File: config.mk
export PLATFORM = ihp-sg13g2
export DESIGN_NAME = sap_mem_arbiter
export DESIGN_NICKNAME = d
export VERILOG_FILES = /design/src/rtl/sap_mem_arbiter.sv
export SDC_FILE = /design/constraint.sdc
export NUM_CORES = 1
export LEC_CHECK = 0
export BUFFER_PORTS_ARGS = -buffer_cell sg13g2_buf_4
export CAP_MARGIN = 10
export CORE_MARGIN = 20
export CORE_UTILIZATION = 50
export DETAILED_ROUTE_END_ITERATION = 6
export PLACE_DENSITY_LB_ADDON = 0.15
export SKIP_LAST_GASP = 1
export SLEW_MARGIN = 40
export SYNTH_ARGS = -nofsm -noshare
export SYNTH_HDL_FRONTEND = slang
export SYNTH_SLANG_ARGS = --single-unit
File: constraint.sdc
create_clock -name clk -period 1.04 [get_ports clk]
set_input_delay 0.208 -clock clk [delete_from_list [all_inputs] [get_ports clk]]
set_output_delay 0.208 -clock clk [all_outputs]
set_load 0.02 [all_outputs]
File: src/rtl/sap_mem_arbiter.sv
// Shares the SAP 16x8 program RAM between the running CPU and an external loader.
// Parks the CPU at an instruction boundary, serves four-phase loader transactions, restarts from 0.
module sap_mem_arbiter (
    input  logic       clk,
    input  logic       clr,
    input  logic       prog_mode,
    input  logic       ext_req,
    input  logic       ext_we,
    input  logic [3:0] ext_addr,
    input  logic [7:0] ext_wdata,
    output logic       ext_ack,
    output logic [7:0] ext_rdata,
    input  logic [3:0] cpu_addr,
    input  logic       cpu_ce_n,
    input  logic       cpu_last,
    input  logic       cpu_hlt_n,
    output logic       cpu_run_en,
    output logic       cpu_clr,
    output logic [3:0] ram_addr,
    output logic       ram_ce_n,
    output logic       ram_we,
    output logic [7:0] ram_wdata,
    input  logic [7:0] ram_rdata,
    output logic       prog_active,
    output logic [4:0] wr_count
);

    typedef enum logic [2:0] {
        S_RUN,
        S_DRAIN,
        S_IDLE,
        S_WR,
        S_RD,
        S_ACK,
        S_RESTART
    } state_t;

    localparam logic [4:0] WR_COUNT_MAX = 5'd16;

    state_t     state_q, state_d;
    logic [3:0] addr_q, addr_d;
    logic [7:0] wdata_q, wdata_d;
    logic       we_q, we_d;
    logic [7:0] rdata_q, rdata_d;
    logic [4:0] wr_count_q, wr_count_d;

    // Moore outputs, registered from the next state so they are glitch-free.
    logic       run_en_q;
    logic       cpu_clr_q;
    logic       prog_active_q;
    logic       ack_q;
    logic       ram_we_q;
    logic       ram_rd_q;

    // NOTE: every variable written here gets a default first, so no latch is inferred.
    always_comb begin
        state_d    = state_q;
        addr_d     = addr_q;
        wdata_d    = wdata_q;
        we_d       = we_q;
        rdata_d    = rdata_q;
        wr_count_d = wr_count_q;

        case (state_q)
            S_RUN: begin
                if (prog_mode) state_d = S_DRAIN;
            end
            S_DRAIN: begin
                // The CPU completes the edge that samples its last T-state and parks at T1.
                if (cpu_last || !cpu_hlt_n) begin
                    state_d    = S_IDLE;
                    wr_count_d = '0;
                end
            end
            S_IDLE: begin
                if (ext_req) begin
                    addr_d  = ext_addr;
                    wdata_d = ext_wdata;
                    we_d    = ext_we;
                    state_d = ext_we ? S_WR : S_RD;
                end else if (!prog_mode) begin
                    state_d = S_RESTART;
                end
            end
            S_WR: begin
                if (wr_count_q < WR_COUNT_MAX) wr_count_d = wr_count_q + 5'd1;
                state_d = S_ACK;
            end
            S_RD: begin
                rdata_d = ram_rdata;
                state_d = S_ACK;
            end
            S_ACK: begin
                if (!ext_req) state_d = S_IDLE;
            end
            S_RESTART: begin
                state_d = S_RUN;
            end
            default: begin
                state_d = S_RUN;
            end
        endcase
    end

    // NOTE: sequential state uses non-blocking assignments; clr is sampled on the clock edge only.
    always_ff @(posedge clk) begin
        if (clr) begin
            state_q       <= S_RUN;
            addr_q        <= '0;
            wdata_q       <= '0;
            we_q          <= 1'b0;
            rdata_q       <= '0;
            wr_count_q    <= '0;
            run_en_q      <= 1'b1;
            cpu_clr_q     <= 1'b0;
            prog_active_q <= 1'b0;
            ack_q         <= 1'b0;
            ram_we_q      <= 1'b0;
            ram_rd_q      <= 1'b0;
        end else begin
            state_q       <= state_d;
            addr_q        <= addr_d;
            wdata_q       <= wdata_d;
            we_q          <= we_d;
            rdata_q       <= rdata_d;
            wr_count_q    <= wr_count_d;
            run_en_q      <= (state_d == S_RUN) || (state_d == S_DRAIN);
            cpu_clr_q     <= (state_d == S_RESTART);
            prog_active_q <= (state_d != S_RUN);
            ack_q         <= (state_d == S_ACK);
            ram_we_q      <= (state_d == S_WR);
            ram_rd_q      <= (state_d == S_RD);
        end
    end

    // While the CPU runs the RAM pins are a straight pass-through of the MAR/controller.
    assign ram_addr    = run_en_q ? cpu_addr : addr_q;
    assign ram_ce_n    = run_en_q ? cpu_ce_n : ~ram_rd_q;
    assign ram_we      = ram_we_q;
    assign ram_wdata   = wdata_q;

    assign ext_ack     = ack_q;
    assign ext_rdata   = rdata_q;
    assign cpu_run_en  = run_en_q;
    assign cpu_clr     = cpu_clr_q;
    assign prog_active = prog_active_q;
    assign wr_count    = wr_count_q;

endmodule

## Word level (Yosys, flattened, before mapping)

Cells that the tools add are included.
Widths: inputs -> output; s select.

- Shift-type cells: 0
- Eq/ne operators: 12
- Multiplexer cells: 12
- Multipliers: 0
- Magnitude comparators: 1
- Bitwise gates (word level): 1
- Add/subtract/negate cells: 1
- Reductions and logical operators: 10
- Div/mod/pow operators: 0

Operator list:

| operator | number |
|---|---|
| $mux 3 | 6 |
| $eq 3x3->1 const B | 5 |
| $pmux 3 s5 | 1 |
| $mux 5 | 2 |
| $pmux 5 s2 | 1 |
| $eq 3x2->1 const B | 3 |
| $eq 3x1->1 const B | 2 |
| $logic_not 3->1 | 2 |
| $add 5x1->5 const B | 1 |
| $lt 5x5->1 const B | 1 |
| $mux 4 | 1 |
| $ne 2x2->1 const B | 2 |
| $reduce_and 3->1 | 1 |
| $reduce_bool 3->1 | 1 |
| $logic_or 1x1->1 | 2 |
| $reduce_and 2->1 | 1 |
| $reduce_bool 2->1 | 1 |
| $reduce_or 2->1 | 1 |
| $logic_not 1->1 | 1 |
| $mux 1 | 1 |
| $not 1->1 | 1 |

- Memory bits (writable): 0
- Logic and storage cells: 48
- Latch bits: 0
- ROM bits: 0
- Flip-flop bits (word level): 34
- Output and inout bits: 31
- Memories: 0

## Longest topological paths before layout

Gate-level depths: netlist (run 1).

- Depth after elaboration: 6
- Depth in mapped cells: 7
- Depth with buffers taken out: 6

## Worst setup path after synthesis (run 1)

Ideal clock, no wire load.

- Path type: register -> register
- Start: register state_q[1]
- End: register wr_count_q[2] (netlist: wr_count[2])
- Clock period less this slack: 0.916 ns
- Required time: 0.916 ns
- Slack: 0.124 ns
- Cell stages (with the launch flop): 7
- Arrival: 0.792 ns
- Setup time: 0.124 ns
- Path through: dfrbpq_1 -> buf_8 -> nor2b_2 -> nand2_2 -> or3_1 -> mux2_1 -> a21oi_2

- Word-level cells in the longest chain between the ends: 3
- Elaborated cells between the ends (all ways): 7
- Those cells by class: 4 x eq/ne; 1 x mux; 2 x reduce/logical

Ends and longest elaborated chain:

| element | line | text |
|---|---|---|
| from (decl) | 40 | `state_t state_q, state_d;` |
| from (signal assigned) | 121 | `state_q <= state_d;` |
| $eq 3x2->1 / $eq 3x1->1 (equally long branches) | 64 | `case (state_q)` |
| $ne 2x2->1 (no line) / $reduce_bool 2->1 (equally long branches) | - |  |
| $reduce_and 3->1 (no line) | - |  |
| to (signal assigned) | 126 | `wr_count_q <= wr_count_d;` |
| to (decl) | 45 | `logic [4:0] wr_count_q, wr_count_d;` |

Parallel ways exist; a longest one is shown, timed or not.
A chain may end at the register's enable or synchronous reset.

## Worst setup path in the final report (run 1)

- Start: register run_en_q (netlist: cpu_run_en)
- End: output ram_addr[0]

- Word-level cells in the longest chain between the ends: 1

Ends and longest elaborated chain:

| element | line | text |
|---|---|---|
| from (decl) | 48 | `logic run_en_q;` |
| from (signal assigned) | 127 | `run_en_q <= (state_d == S_RUN) \|\| (state_d == S_DRAIN);` |
| $mux 4 | 137 | `assign ram_addr = run_en_q ? cpu_addr : addr_q;` |
| to (decl) | 19 | `output logic [3:0] ram_addr,` |

No other way between the ends.

==> results of run 1 <==
-- kinds of logic after synthesis --
family                 Yosys count  synth area share (%)
and+or+nand+nor                 84                 23.63
other                            1                0.2468
DFF                             34                 56.63
AOI/OAI and AO/OA               38                 12.09
buffers and inverters           11                 4.318
muxes                            5                 3.085
-- placed cells by master (no fill, tap or decap), drive strengths merged --
cell type,n
buf,87
nand2,45
tiehi,34
dfrbpq,34
a21oi,29
nor2,12
nand2b,9
inv,9
o21ai,8
mux2,5
or3,3
nand3b,3
nor2b,3
or2,2
nand4,2
nor3,2
and2,2
a221oi,1
nand3,1
-- final timing paths --
path                               start                      to  slack (ns)  depth (start not counted)
hold reg to reg   addr_q[2]$_SDFFE_PP0P_  addr_q[2]$_SDFFE_PP0P_        0.30                          2
setup / recovery   cpu_run_en$_SDFF_PP1_             ram_addr[0]        0.07                          2
setup reg to reg   state_q[2]$_SDFF_PP0_   cpu_run_en$_SDFF_PP1_        0.08                          6
hold / removal                       clr  addr_q[1]$_SDFFE_PP0P_        0.14                          2
-- layer usage --
layer	share of wire [%]	global-route usage, %	vias to the layer above	wire length, um
Metal5	0	0	-	0
Metal4	1.1	0	0	67
Metal3	39	9.133	21	2449
Metal2	60	18.65	613	3715
Metal1	-	-	800	-
-- power groups by stage --
stage	registers [mW]	clock network (mW)	logic [mW]
final	2.07	0.657	0.788
after global routing	2.08	0.732	0.862
after CTS	2.06	0.675	0.774
after detailed placement	2.08	0	0.771
after global placement	2.07	0	0.754
after floorplan	2.10	0	0.416
-- repair_timing --
action / CTS / global route
gates cloned: 0 / 0
setup endpoints to repair: 3 / 14
setup buffers: 0 / 3
resized for setup: 1 / 5
pin swaps: 0 / 1
-- worst register-to-register path, stage by stage (launching register included) --
cell      delay, ns
dfrbpq_2       0.20
nand2b_1       0.11
or3_1          0.16
a221oi_1       0.17
nor2_1         0.11
inv_1          0.05
nor2_1         0.04
-- sequential cells by signal, indices dropped and copies added, names as in the netlist, 3 cells and up --
signal and flops:
addr_q 4, ext_rdata 8, ram_wdata 8, state_q 3, wr_count 5
-- per-stage QoR --
step / util [%] / instances / hold slack [ns] / instance area (um^2)
floorplan: - / 206 / 0.2724 / 3181
global placement: 74.21 / 273 / 0.2878 / 4068
detailed placement: 74.21 / 273 / 0.2922 / 4068
CTS: 77.23 / 288 / 0.1322 / 4233
global route: 77.82 / 291 / 0.1203 / 4266
finish: 77.82 / 291 / 0.1404 / 4266
-- layout make-up --
class | count | area share (%)
clock inverter | 6 | 0.7656
inverter | 3 | 0.3828
multi-input combinational | 127 | 26.80
timing repair buffer | 78 | 23.99
clock buffer | 9 | 3.063
tie | 34 | 5.785
sequential | 34 | 39.22
==> impl_results.md, run 1 <==
- Status: complete, no violations
- Leakage power: around 110 nW
- Drt via density: just under 5
- Critical Path End Type: primary output
- Final weighted congestion in routability-driven placement: approximately 0.52
- Crit-path max cell delay: between 0.2 and 0.3 ns
- Pre-CTS setup slack: 0.02912 ns
- Die X: between 100 and 150 um
- Sink Count: 34
- H-tree level count: 3
- Sequential power share: around three fifths
- Top-Level Pins: between 60 and 70
- Hold/Removal Path Class: in -> reg
- Comb power frac: roughly 23%
- Clock Root Buffer: buf_4
- N_diodes: 0
- Final Worst Setup Slack: 0.06744 ns
- Most used DFF post-synth: dfrbpq_1
- Residual DRC: 0
- Final Cycle Share: ~94%
- Total chip power: between 3 and 4 mW
- CP Class: reg -> out
- Routed len/inst: roughly 21 um
- RSZ-0062 raised after global routing: yes
- Fin. Hold Viols: 0
- Yosys top cell by area: dfrbpq_1
- Max-cap violations: 0
- Fill cells: roughly 250
- Die area: roughly 0.014 mm^2
- # Taps: 0
- CP arrival: around 0.76 ns
- Total grt overflow: 0
- Clock skew: 0.003776 ns
- Endpoints failing setup: 0
- Largest net degree at the start of global routing: 9
- Clock Latency Late Sink: roughly 0.23 ns
- CTS buffer count: 9
- Vias in the first global route: about 1500
- Pwr per Cell Area: 823.1 mW/mm^2
- Sequential area share after synthesis: 56.63%
- Slew Limit Headroom: between 90% and 100%
- Multi-input gate area: 0.001143 mm^2
- Clk slew on worst S/H paths: roughly 0.040 ns
- Actual slew at the worst max-slew pin: about 0.24 ns
- Antenna violations before repair: 0
- Synth area leaders: dfrbpq_1 (57%), nand2_1 (11%), a21oi_1 (8.6%)
- Row count: 19
- Syn_area_per_cell: 17.00 um^2
- Mapped Cells: 173
- Sw Share: 22.82%
- Clk network pwr share: 18.7%
- Die Y: around 120 um
- Slew Limit Fails: 0
- Post-DP HPWL: a little over 5000 um
- Area grow syn2layout: 45.03%
- Delay-heaviest family, CP: flip-flops
- Post-route ant nets: 0
- Aggregate global-route resource usage: under 10%
- Top cell type's share of synthesized area: 56.63%
- Post-Route WL: between 6000 and 7000 um
- Global-route wire length before repair: ~9700 um
- Worst vdd ir: between 10 and 15 mV
- Minimum clock period: between 0.9 and 1 ns
- CTS tree: done
- Initial DRC count: 73
- Core area: 0.005481 mm^2
- Storage element area: 0.001673 mm^2
- Worst-path cell chain: mux2_1, buf_4
- Number of buffer and inverter stages on the critical path: 1
- Starting Density: about 54%
- Internal Power: 2.710 mW
- Via count: roughly 1400
- Layout cell share with drive strength beyond 1: between 20% and 30%
- CP max FO: 7
- Synthesized cell area: 0.002941 mm^2
- First-pass DRT Iterations: 4
- Net Sw Power: 801.3 uW
- Critical Path RT: a little over 0.8 ns
- Buffers on Ports: between 60 and 70
- CP startpoint kind: register
- Peak Freq: 1028 MHz
- Final nets: between 300 and 400
- Most frequent cell after synthesis: nand2_1
- Post-synthesis register bit count: 34
- Synth Warn #: 1
- CTS Hold Buffers Added: 0
- CTS Buffer Depth: 2
- Setup tns final: 0 ns
- Top cells by count, synth: nand2_1 (44), dfrbpq_1 (34), a21oi_1 (28)
- Max-fanout violation count: 0
- Synth unique cells: 25
- Critical-path top delay cell: dfrbpq_2
Power figures use the tool's default switching activity.
==> inputs of run 2 (changes only) <==
--- a/config.mk
+++ b/config.mk
@@ -10,7 +10,7 @@
 export CORE_MARGIN = 20
 export CORE_UTILIZATION = 50
 export DETAILED_ROUTE_END_ITERATION = 6
-export PLACE_DENSITY_LB_ADDON = 0.15
+export PLACE_DENSITY = 0.79
 export SKIP_LAST_GASP = 1
 export SLEW_MARGIN = 40
 export SYNTH_ARGS = -nofsm -noshare
==> run 2 against run 1 <==
Net effect:
- utilization increased by 0.56 points
- sequential power about the same
- via count decreased by 2.3%
- wire length decreased by 3.4%
- die area unchanged
- cell area increased by 0.72%
- clock skew increased by 0.0015 ns
- critical path depth increased by 4
- worst setup slack got worse by 0.011 ns
- non-clock buffer count unchanged
- power about the same
- sequential cell count unchanged
- largest cell class unchanged
- highest routed layer unchanged
==> impl_results.md, run 2 (same netlist as run 1, synthesis figures left out) <==
- Status: complete, no violations
- CP max FO: 5 (-2)
- CP Class: reg -> reg
- Endpoints failing setup: 0 (unchanged)
- Residual DRC: 0 (unchanged)
- Setup tns final: 0 ns (unchanged)
- Slew Limit Headroom: 90.22% (-0.39 points)
- Buffers on Ports: 62 (unchanged)
- Aggregate global-route resource usage: 6.346% (-0.28 points)
- CTS tree: done
- Hold/Removal Path Class: in -> reg
- Net Sw Power: 792.0 uW (-1.2%)
- Max-cap violations: 0 (unchanged)
- Max-fanout violation count: 0 (unchanged)
- # Taps: 0 (unchanged)
- Row count: 19 (unchanged)
- CP startpoint kind: register
- Vias in the first global route: 1393 (-4.9%)
- Core area: 0.005481 mm^2 (unchanged)
- Post-Route WL: 6021 um (-3.4%)
- Sink Count: 34 (unchanged)
- CTS Hold Buffers Added: 0 (unchanged)
- Post-route ant nets: 0 (unchanged)
- Post-DP HPWL: 5018 um (-0.58%)
- Final weighted congestion in routability-driven placement: 0.5481 (+4.8%)
- Minimum clock period: 0.9836 ns (+0.01109 ns)
- Area grow syn2layout: 46.08%
- Peak Freq: 1017 MHz (-1.1%)
- Critical Path RT: 1.14 ns (+0.31 ns)
- Internal Power: 2.722 mW (+0.45%)
- Worst Hold Launch: ext_we
- Hold endpoint: ram_we$_SDFF_PP0_
- Final Worst Setup Slack: 0.05636 ns (-0.01109 ns)
- Clk slew on worst S/H paths: 0.04 ns (about the same)
- Pre-CTS setup slack: 0.05682 ns (+0.02770 ns)
- Sw Share: 22.54% (-0.28 points)
- N_diodes: 0 (unchanged)
- Slew Limit Fails: 0 (unchanged)
- First-pass DRT Iterations: 4 (unchanged)
- Routed len/inst: 20.69 um (-3.4%)
- Most frequent cells in the layout: buf_4 (72), nand2_1 (43), tiehi (34)
- Total chip power: 3.514 mW (about the same)
- Pwr per Cell Area: 817.9 mW/mm^2 (-0.64%)
- Die X: 116.7 um (unchanged)
- RSZ-0062 raised after global routing: yes
- Die area: 0.01362 mm^2 (unchanged)
- WHS Path Cells: 3 (+1)
- Most common cell after layout, fill and taps aside: buf_4
- Clock Latency Late Sink: 0.22 ns (about the same)
- CTS Buffer Depth: 2 (unchanged)
- Comb power frac: 23.0% (+0.5 points)
- Total grt overflow: 0 (unchanged)
- Starting Density: 53.66% (unchanged)
- Final Cycle Share: 94.58% (+1.1 points)
- Cells on worst reg2reg path: 6 (unchanged)
- Sequential power share: 58.7% (about the same)
- Final nets: 319 (unchanged)
- Top-Level Pins: 63 (unchanged)
- Layout cell share with drive strength beyond 1: 29.21% (+0.34 points)
- Hold WS: 0.1528 ns (+0.01244 ns)
- Antenna violations before repair: 0 (unchanged)
- Via count: 1401 (-2.3%)
- Actual slew at the worst max-slew pin: 0.2452 ns (+0.009756 ns)
- Worst vdd ir: 6.559 mV (-41%)
- Die Y: 116.7 um (unchanged)
- Largest net degree at the start of global routing: 9 (unchanged)
- CTS buffer count: 9 (unchanged)
- Fin. Hold Viols: 0 (unchanged)
- Internal reg-to-reg setup slack: 0.06 ns (-0.02 ns)
- Initial DRC count: 59 (-19%)
- Drt via density: 4.814 (-2.3%)
- Critical Path End Type: register
- Leakage power: 102.5 nW (-2.7%)
- CP arrival: 1.09 ns (+0.33 ns)
- FF-to-FF Start: state_q[2]$_SDFF_PP0_
- Global-route wire length before repair: 9280 um (-4.7%)
- Clk network pwr share: 18.3% (-0.4 points)
- Worst R2R End: cpu_run_en$_SDFF_PP1_
- Clock Root Buffer: buf_4
- H-tree level count: 3 (unchanged)
- Clock skew: 0.005305 ns (+0.001529 ns)
run 2: cell count changes in the layout (fill, tap and decap cells not counted), moves of 2 or more:
cell      before  now
nor2_2         1    3
buf_2          4    1
dfrbpq_2       4    2
dfrbpq_1      30   32
nor2_1        11    9
run 2: power groups by stage:
stage	clock, mW	combinational, mW	sequential (mW)
after floorplan	0	0.416	2.10
after global placement	0	0.773	2.07
after detailed placement	0	0.780	2.08
after CTS	0.660	0.783	2.06
after global routing	0.717	0.876	2.07
final	0.643	0.808	2.06
run 2: worst max-delay path, stage by stage (launching register included):
cell      delay, ns
dfrbpq_1       0.21
nand2b_2       0.14
or3_1          0.16
a221oi_1       0.18
nor2_1         0.09
inv_1          0.05
nor2_1         0.04
run 2: stage by stage:
stage,utilization [%],cell area (um^2),cells
after detailed placement,74.61,4090,273
after CTS,77.59,4253,288
after floorplan,-,3181,206
final,78.38,4297,291
after global routing,78.38,4297,291
after global placement,74.61,4090,273
run 2: layout make-up:
| type | instances | area (um^2) |
|---|---|---|
| Sequential cell | 34 | 1669 |
| Fill cell | 248 | 1185 |
| Multi-Input combinational cell | 127 | 1159 |
| Timing Repair Buffer | 78 | 1041 |
| Tie cell | 34 | 246.8 |
| Clock buffer | 9 | 130.6 |
| Clock inverter | 6 | 32.66 |
| Inverter | 3 | 16.33 |
run 2: layer usage:
layer   wire (um)  GRT usage [%]  up-vias  share of wire (%)
Metal4         14              0        0               0.23
Metal3       2621          9.987        8                 44
Metal5          0              0        -                  0
Metal1          -              -      802                  -
Metal2       3385          16.19      591                 56
run 2: how the worst max path moves through the flow:
stage                               start                  endpoint  slack, ns  depth (start not counted)
floorplan           state_q[1]$_SDFF_PP0_  wr_count[2]$_SDFFE_PP0P_       0.12                          6
global placement    state_q[1]$_SDFF_PP0_  wr_count[2]$_SDFFE_PP0P_       0.06                          4
detailed placement               cpu_last  wr_count[2]$_SDFFE_PP0P_       0.06                          5
CTS                 cpu_run_en$_SDFF_PP1_               ram_addr[3]       0.02                          2
global route        state_q[0]$_SDFF_PP0_  wr_count[3]$_SDFFE_PP0P_     -0.009                          6
finish              state_q[2]$_SDFF_PP0_     cpu_run_en$_SDFF_PP1_       0.06                          6
run 2: repair_timing:
action	CTS	global route
setup endpoints to repair	0	11
hold endpoints to repair	0	0
gates resized for setup	0	7
setup buffers	0	3
==> inputs of run 3 (changes only) <==
==> constraint.sdc (replaced) <==
create_clock -name clk -period 1.04 [get_ports clk]
set_input_delay 0.052 -clock clk [delete_from_list [all_inputs] [get_ports clk]]
set_output_delay 0.052 -clock clk [all_outputs]
set_load 0.02 [all_outputs]
==> run 3 against run 2 <==
Net effect:
- clock-buffer cell count unchanged
- critical path type unchanged
- first-iteration DRC count rose by 27%
- largest power group unchanged
- via count increased by 3.7%
- critical endpoint is now wr_count[2]$_SDFFE_PP0P_
- combinational power is 3.6% lower
- clock power barely moved
- sequential cell count unchanged
==> impl_results.md, run 3 (same netlist as run 1, synthesis figures left out) <==
- First-pass DRT Iterations: 4 (unchanged)
- Global-route wire length before repair: 9885 um (+6.5%)
- Max-cap violations: 0 (unchanged)
- Crit-path max cell delay: 0.27 ns (+0.06 ns)
- Minimum clock period: 0.9997 ns (+0.01603 ns)
- Drt via density: 4.976 (+3.4%)
- Antenna violations before repair: 0 (unchanged)
- Number of buffer and inverter stages on the critical path: 1 (unchanged)
- Storage element area: 0.001669 mm^2 (unchanged)
- Clock Root Buffer: buf_4
- Die area: 0.01362 mm^2 (unchanged)
- CP max FO: 8 (+3)
- Post-DP HPWL: 4957 um (-1.2%)
- CTS tree: done
- Vias in the first global route: 1507 (+8.2%)
- Worst vdd ir: 5.283 mV (-19%)
- Setup tns final: 0 ns (unchanged)
- CTS Buffer Depth: 2 (unchanged)
- Critical-path top delay cell: dfrbpq_1
- Buffers on Ports: 62 (unchanged)
- N_diodes: 0 (unchanged)
- Pwr per Cell Area: 802.8 mW/mm^2 (-1.8%)
- Fill cells: 241 (-2.8%)
- RSZ-0062 raised after global routing: yes
- Post-Route WL: 6192 um (+2.8%)
- Layout cell share with drive strength beyond 1: 28.42% (-0.78 points)
- Final weighted congestion in routability-driven placement: 0.5540 (+1.1%)
- Leakage power: 102.8 nW (+0.32%)
- Post-layout util: 79.25% (+0.86 points)
- Final nets: 320 (+0.31%)
- Critical Path RT: 1.13 ns (about the same)
- Peak Freq: 1000 MHz (-1.6%)
- Clk slew on worst S/H paths: 0.04 ns (about the same)
- Slew Limit Headroom: 90.52% (+0.30 points)
- Fin. Hold Viols: 0 (unchanged)
- CP arrival: 1.09 ns (about the same)
- Row count: 19 (unchanged)
- Top-Level Pins: 63 (unchanged)
- Clock skew: 0.003353 ns (-0.001953 ns)
- CP startpoint kind: register
- Delay-heaviest family, CP: flip-flops
- Die X: 116.7 um (unchanged)
- Critical Path End Type: register
- Clock Latency Late Sink: 0.22 ns (about the same)
- Max-fanout violation count: 0 (unchanged)
- CTS buffer count: 9 (unchanged)
- Initial DRC count: 75 (+27%)
- Aggregate global-route resource usage: 6.554% (+0.21 points)
- H-tree level count: 3 (unchanged)
- Slew Limit Fails: 0 (unchanged)
- Largest net degree at the start of global routing: 9 (unchanged)
- CP Class: reg -> reg
- Hold/Removal Path Class: in -> reg
- Endpoints failing setup: 0 (unchanged)
- Core area: 0.005481 mm^2 (unchanged)
- Actual slew at the worst max-slew pin: 0.2377 ns (-0.007513 ns)
- Area grow syn2layout: 47.69%
- Most frequent cells in the layout: buf_4 (72), nand2_1 (44), tiehi (34)
- Multi-input gate area: 0.001149 mm^2 (-0.94%)
- Starting Density: 53.66% (unchanged)
- Worst-path cell chain: buf_2, nand2_2, or3_1, mux2_1, a21oi_2
- Status: complete, no violations
- Via count: 1453 (+3.7%)
- Sink Count: 34 (unchanged)
- Most common cell after layout, fill and taps aside: buf_4
- Residual DRC: 0 (unchanged)
- Final Cycle Share: 96.12% (+1.5 points)
- # Taps: 0 (unchanged)
- Total grt overflow: 0 (unchanged)
- Post-route ant nets: 0 (unchanged)
- Routed len/inst: 21.21 um (+2.5%)
- Die Y: 116.7 um (unchanged)
==> run 3: changes by cell type in the layout (fill, tap and decap cells not counted), sizes merged <==
cell,delta
buf,-6
dlygate4sd3,+7
==> run 3: timing repair <==
item	in CTS	in global routing
endpoints found under the hold margin	6	2
endpoints found under the setup margin	0	10
hold buffers	5	2
setup buffers	0	2
gates resized for setup	0	4
==> run 3: worst min-delay path, cell delays in order <==
cell     delay [ns]
buf_4          0.06
nand2_1        0.03
a21oi_1        0.05
==> run 3: final timing paths <==
check | from | endpoint | slack (ns) | cells past startpoint
max | state_q[0]$_SDFF_PP0_ | wr_count[2]$_SDFFE_PP0P_ | 0.04 | 5
min | ext_wdata[3] | ram_wdata[3]$_SDFFE_PP0P_ | 0.008 | 3
max reg2reg | state_q[0]$_SDFF_PP0_ | wr_count[2]$_SDFFE_PP0P_ | 0.04 | 5
min reg2reg | ext_rdata[2]$_SDFFE_PP0P_ | ext_rdata[2]$_SDFFE_PP0P_ | 0.30 | 2
==> run 3: through the flow <==
stage | cells | cell area [um^2] | setup WS (ns) | total power [mW] | hold WS, ns
floorplan | 206 | 3181 | 0.1240 | 2.517 | 0.1383
global placement | 268 | 4041 | 0.06343 | 2.824 | 0.2142
detailed placement | 268 | 4041 | 0.01911 | 2.834 | 0.2152
CTS | 288 | 4286 | 0.007414 | 3.491 | 0.0001388
global route | 292 | 4344 | -0.01100 | 3.648 | 0.001527
finish | 292 | 4344 | 0.04032 | 3.487 | 0.007914
==> run 3: metal layers <==
metal | vias up | wire (um) | GRT usage [%]
Metal1 | 802 | - | -
Metal2 | 639 | 3416 | 16.71
Metal3 | 12 | 2739 | 10.32
Metal4 | 0 | 35 | 0
Metal5 | - | 0 | 0
==> run 3: cell type report <==
cell class                      count  share of cell area, %
Inverter                            3                 0.3759
Clock inverter                      6                 0.7519
Timing Repair Buffer               79                  25.31
Tie cell                           34                  5.681
Multi-Input combinational cell    127                  26.44
Clock buffer                        9                  3.008
Sequential cell                    34                  38.43
==> run 3: power breakdown <==
part	switching [mW]	internal [mW]
logic	0.378	0.400
registers	0.0936	1.97
clock network	0.312	0.334
total	0.784	2.70
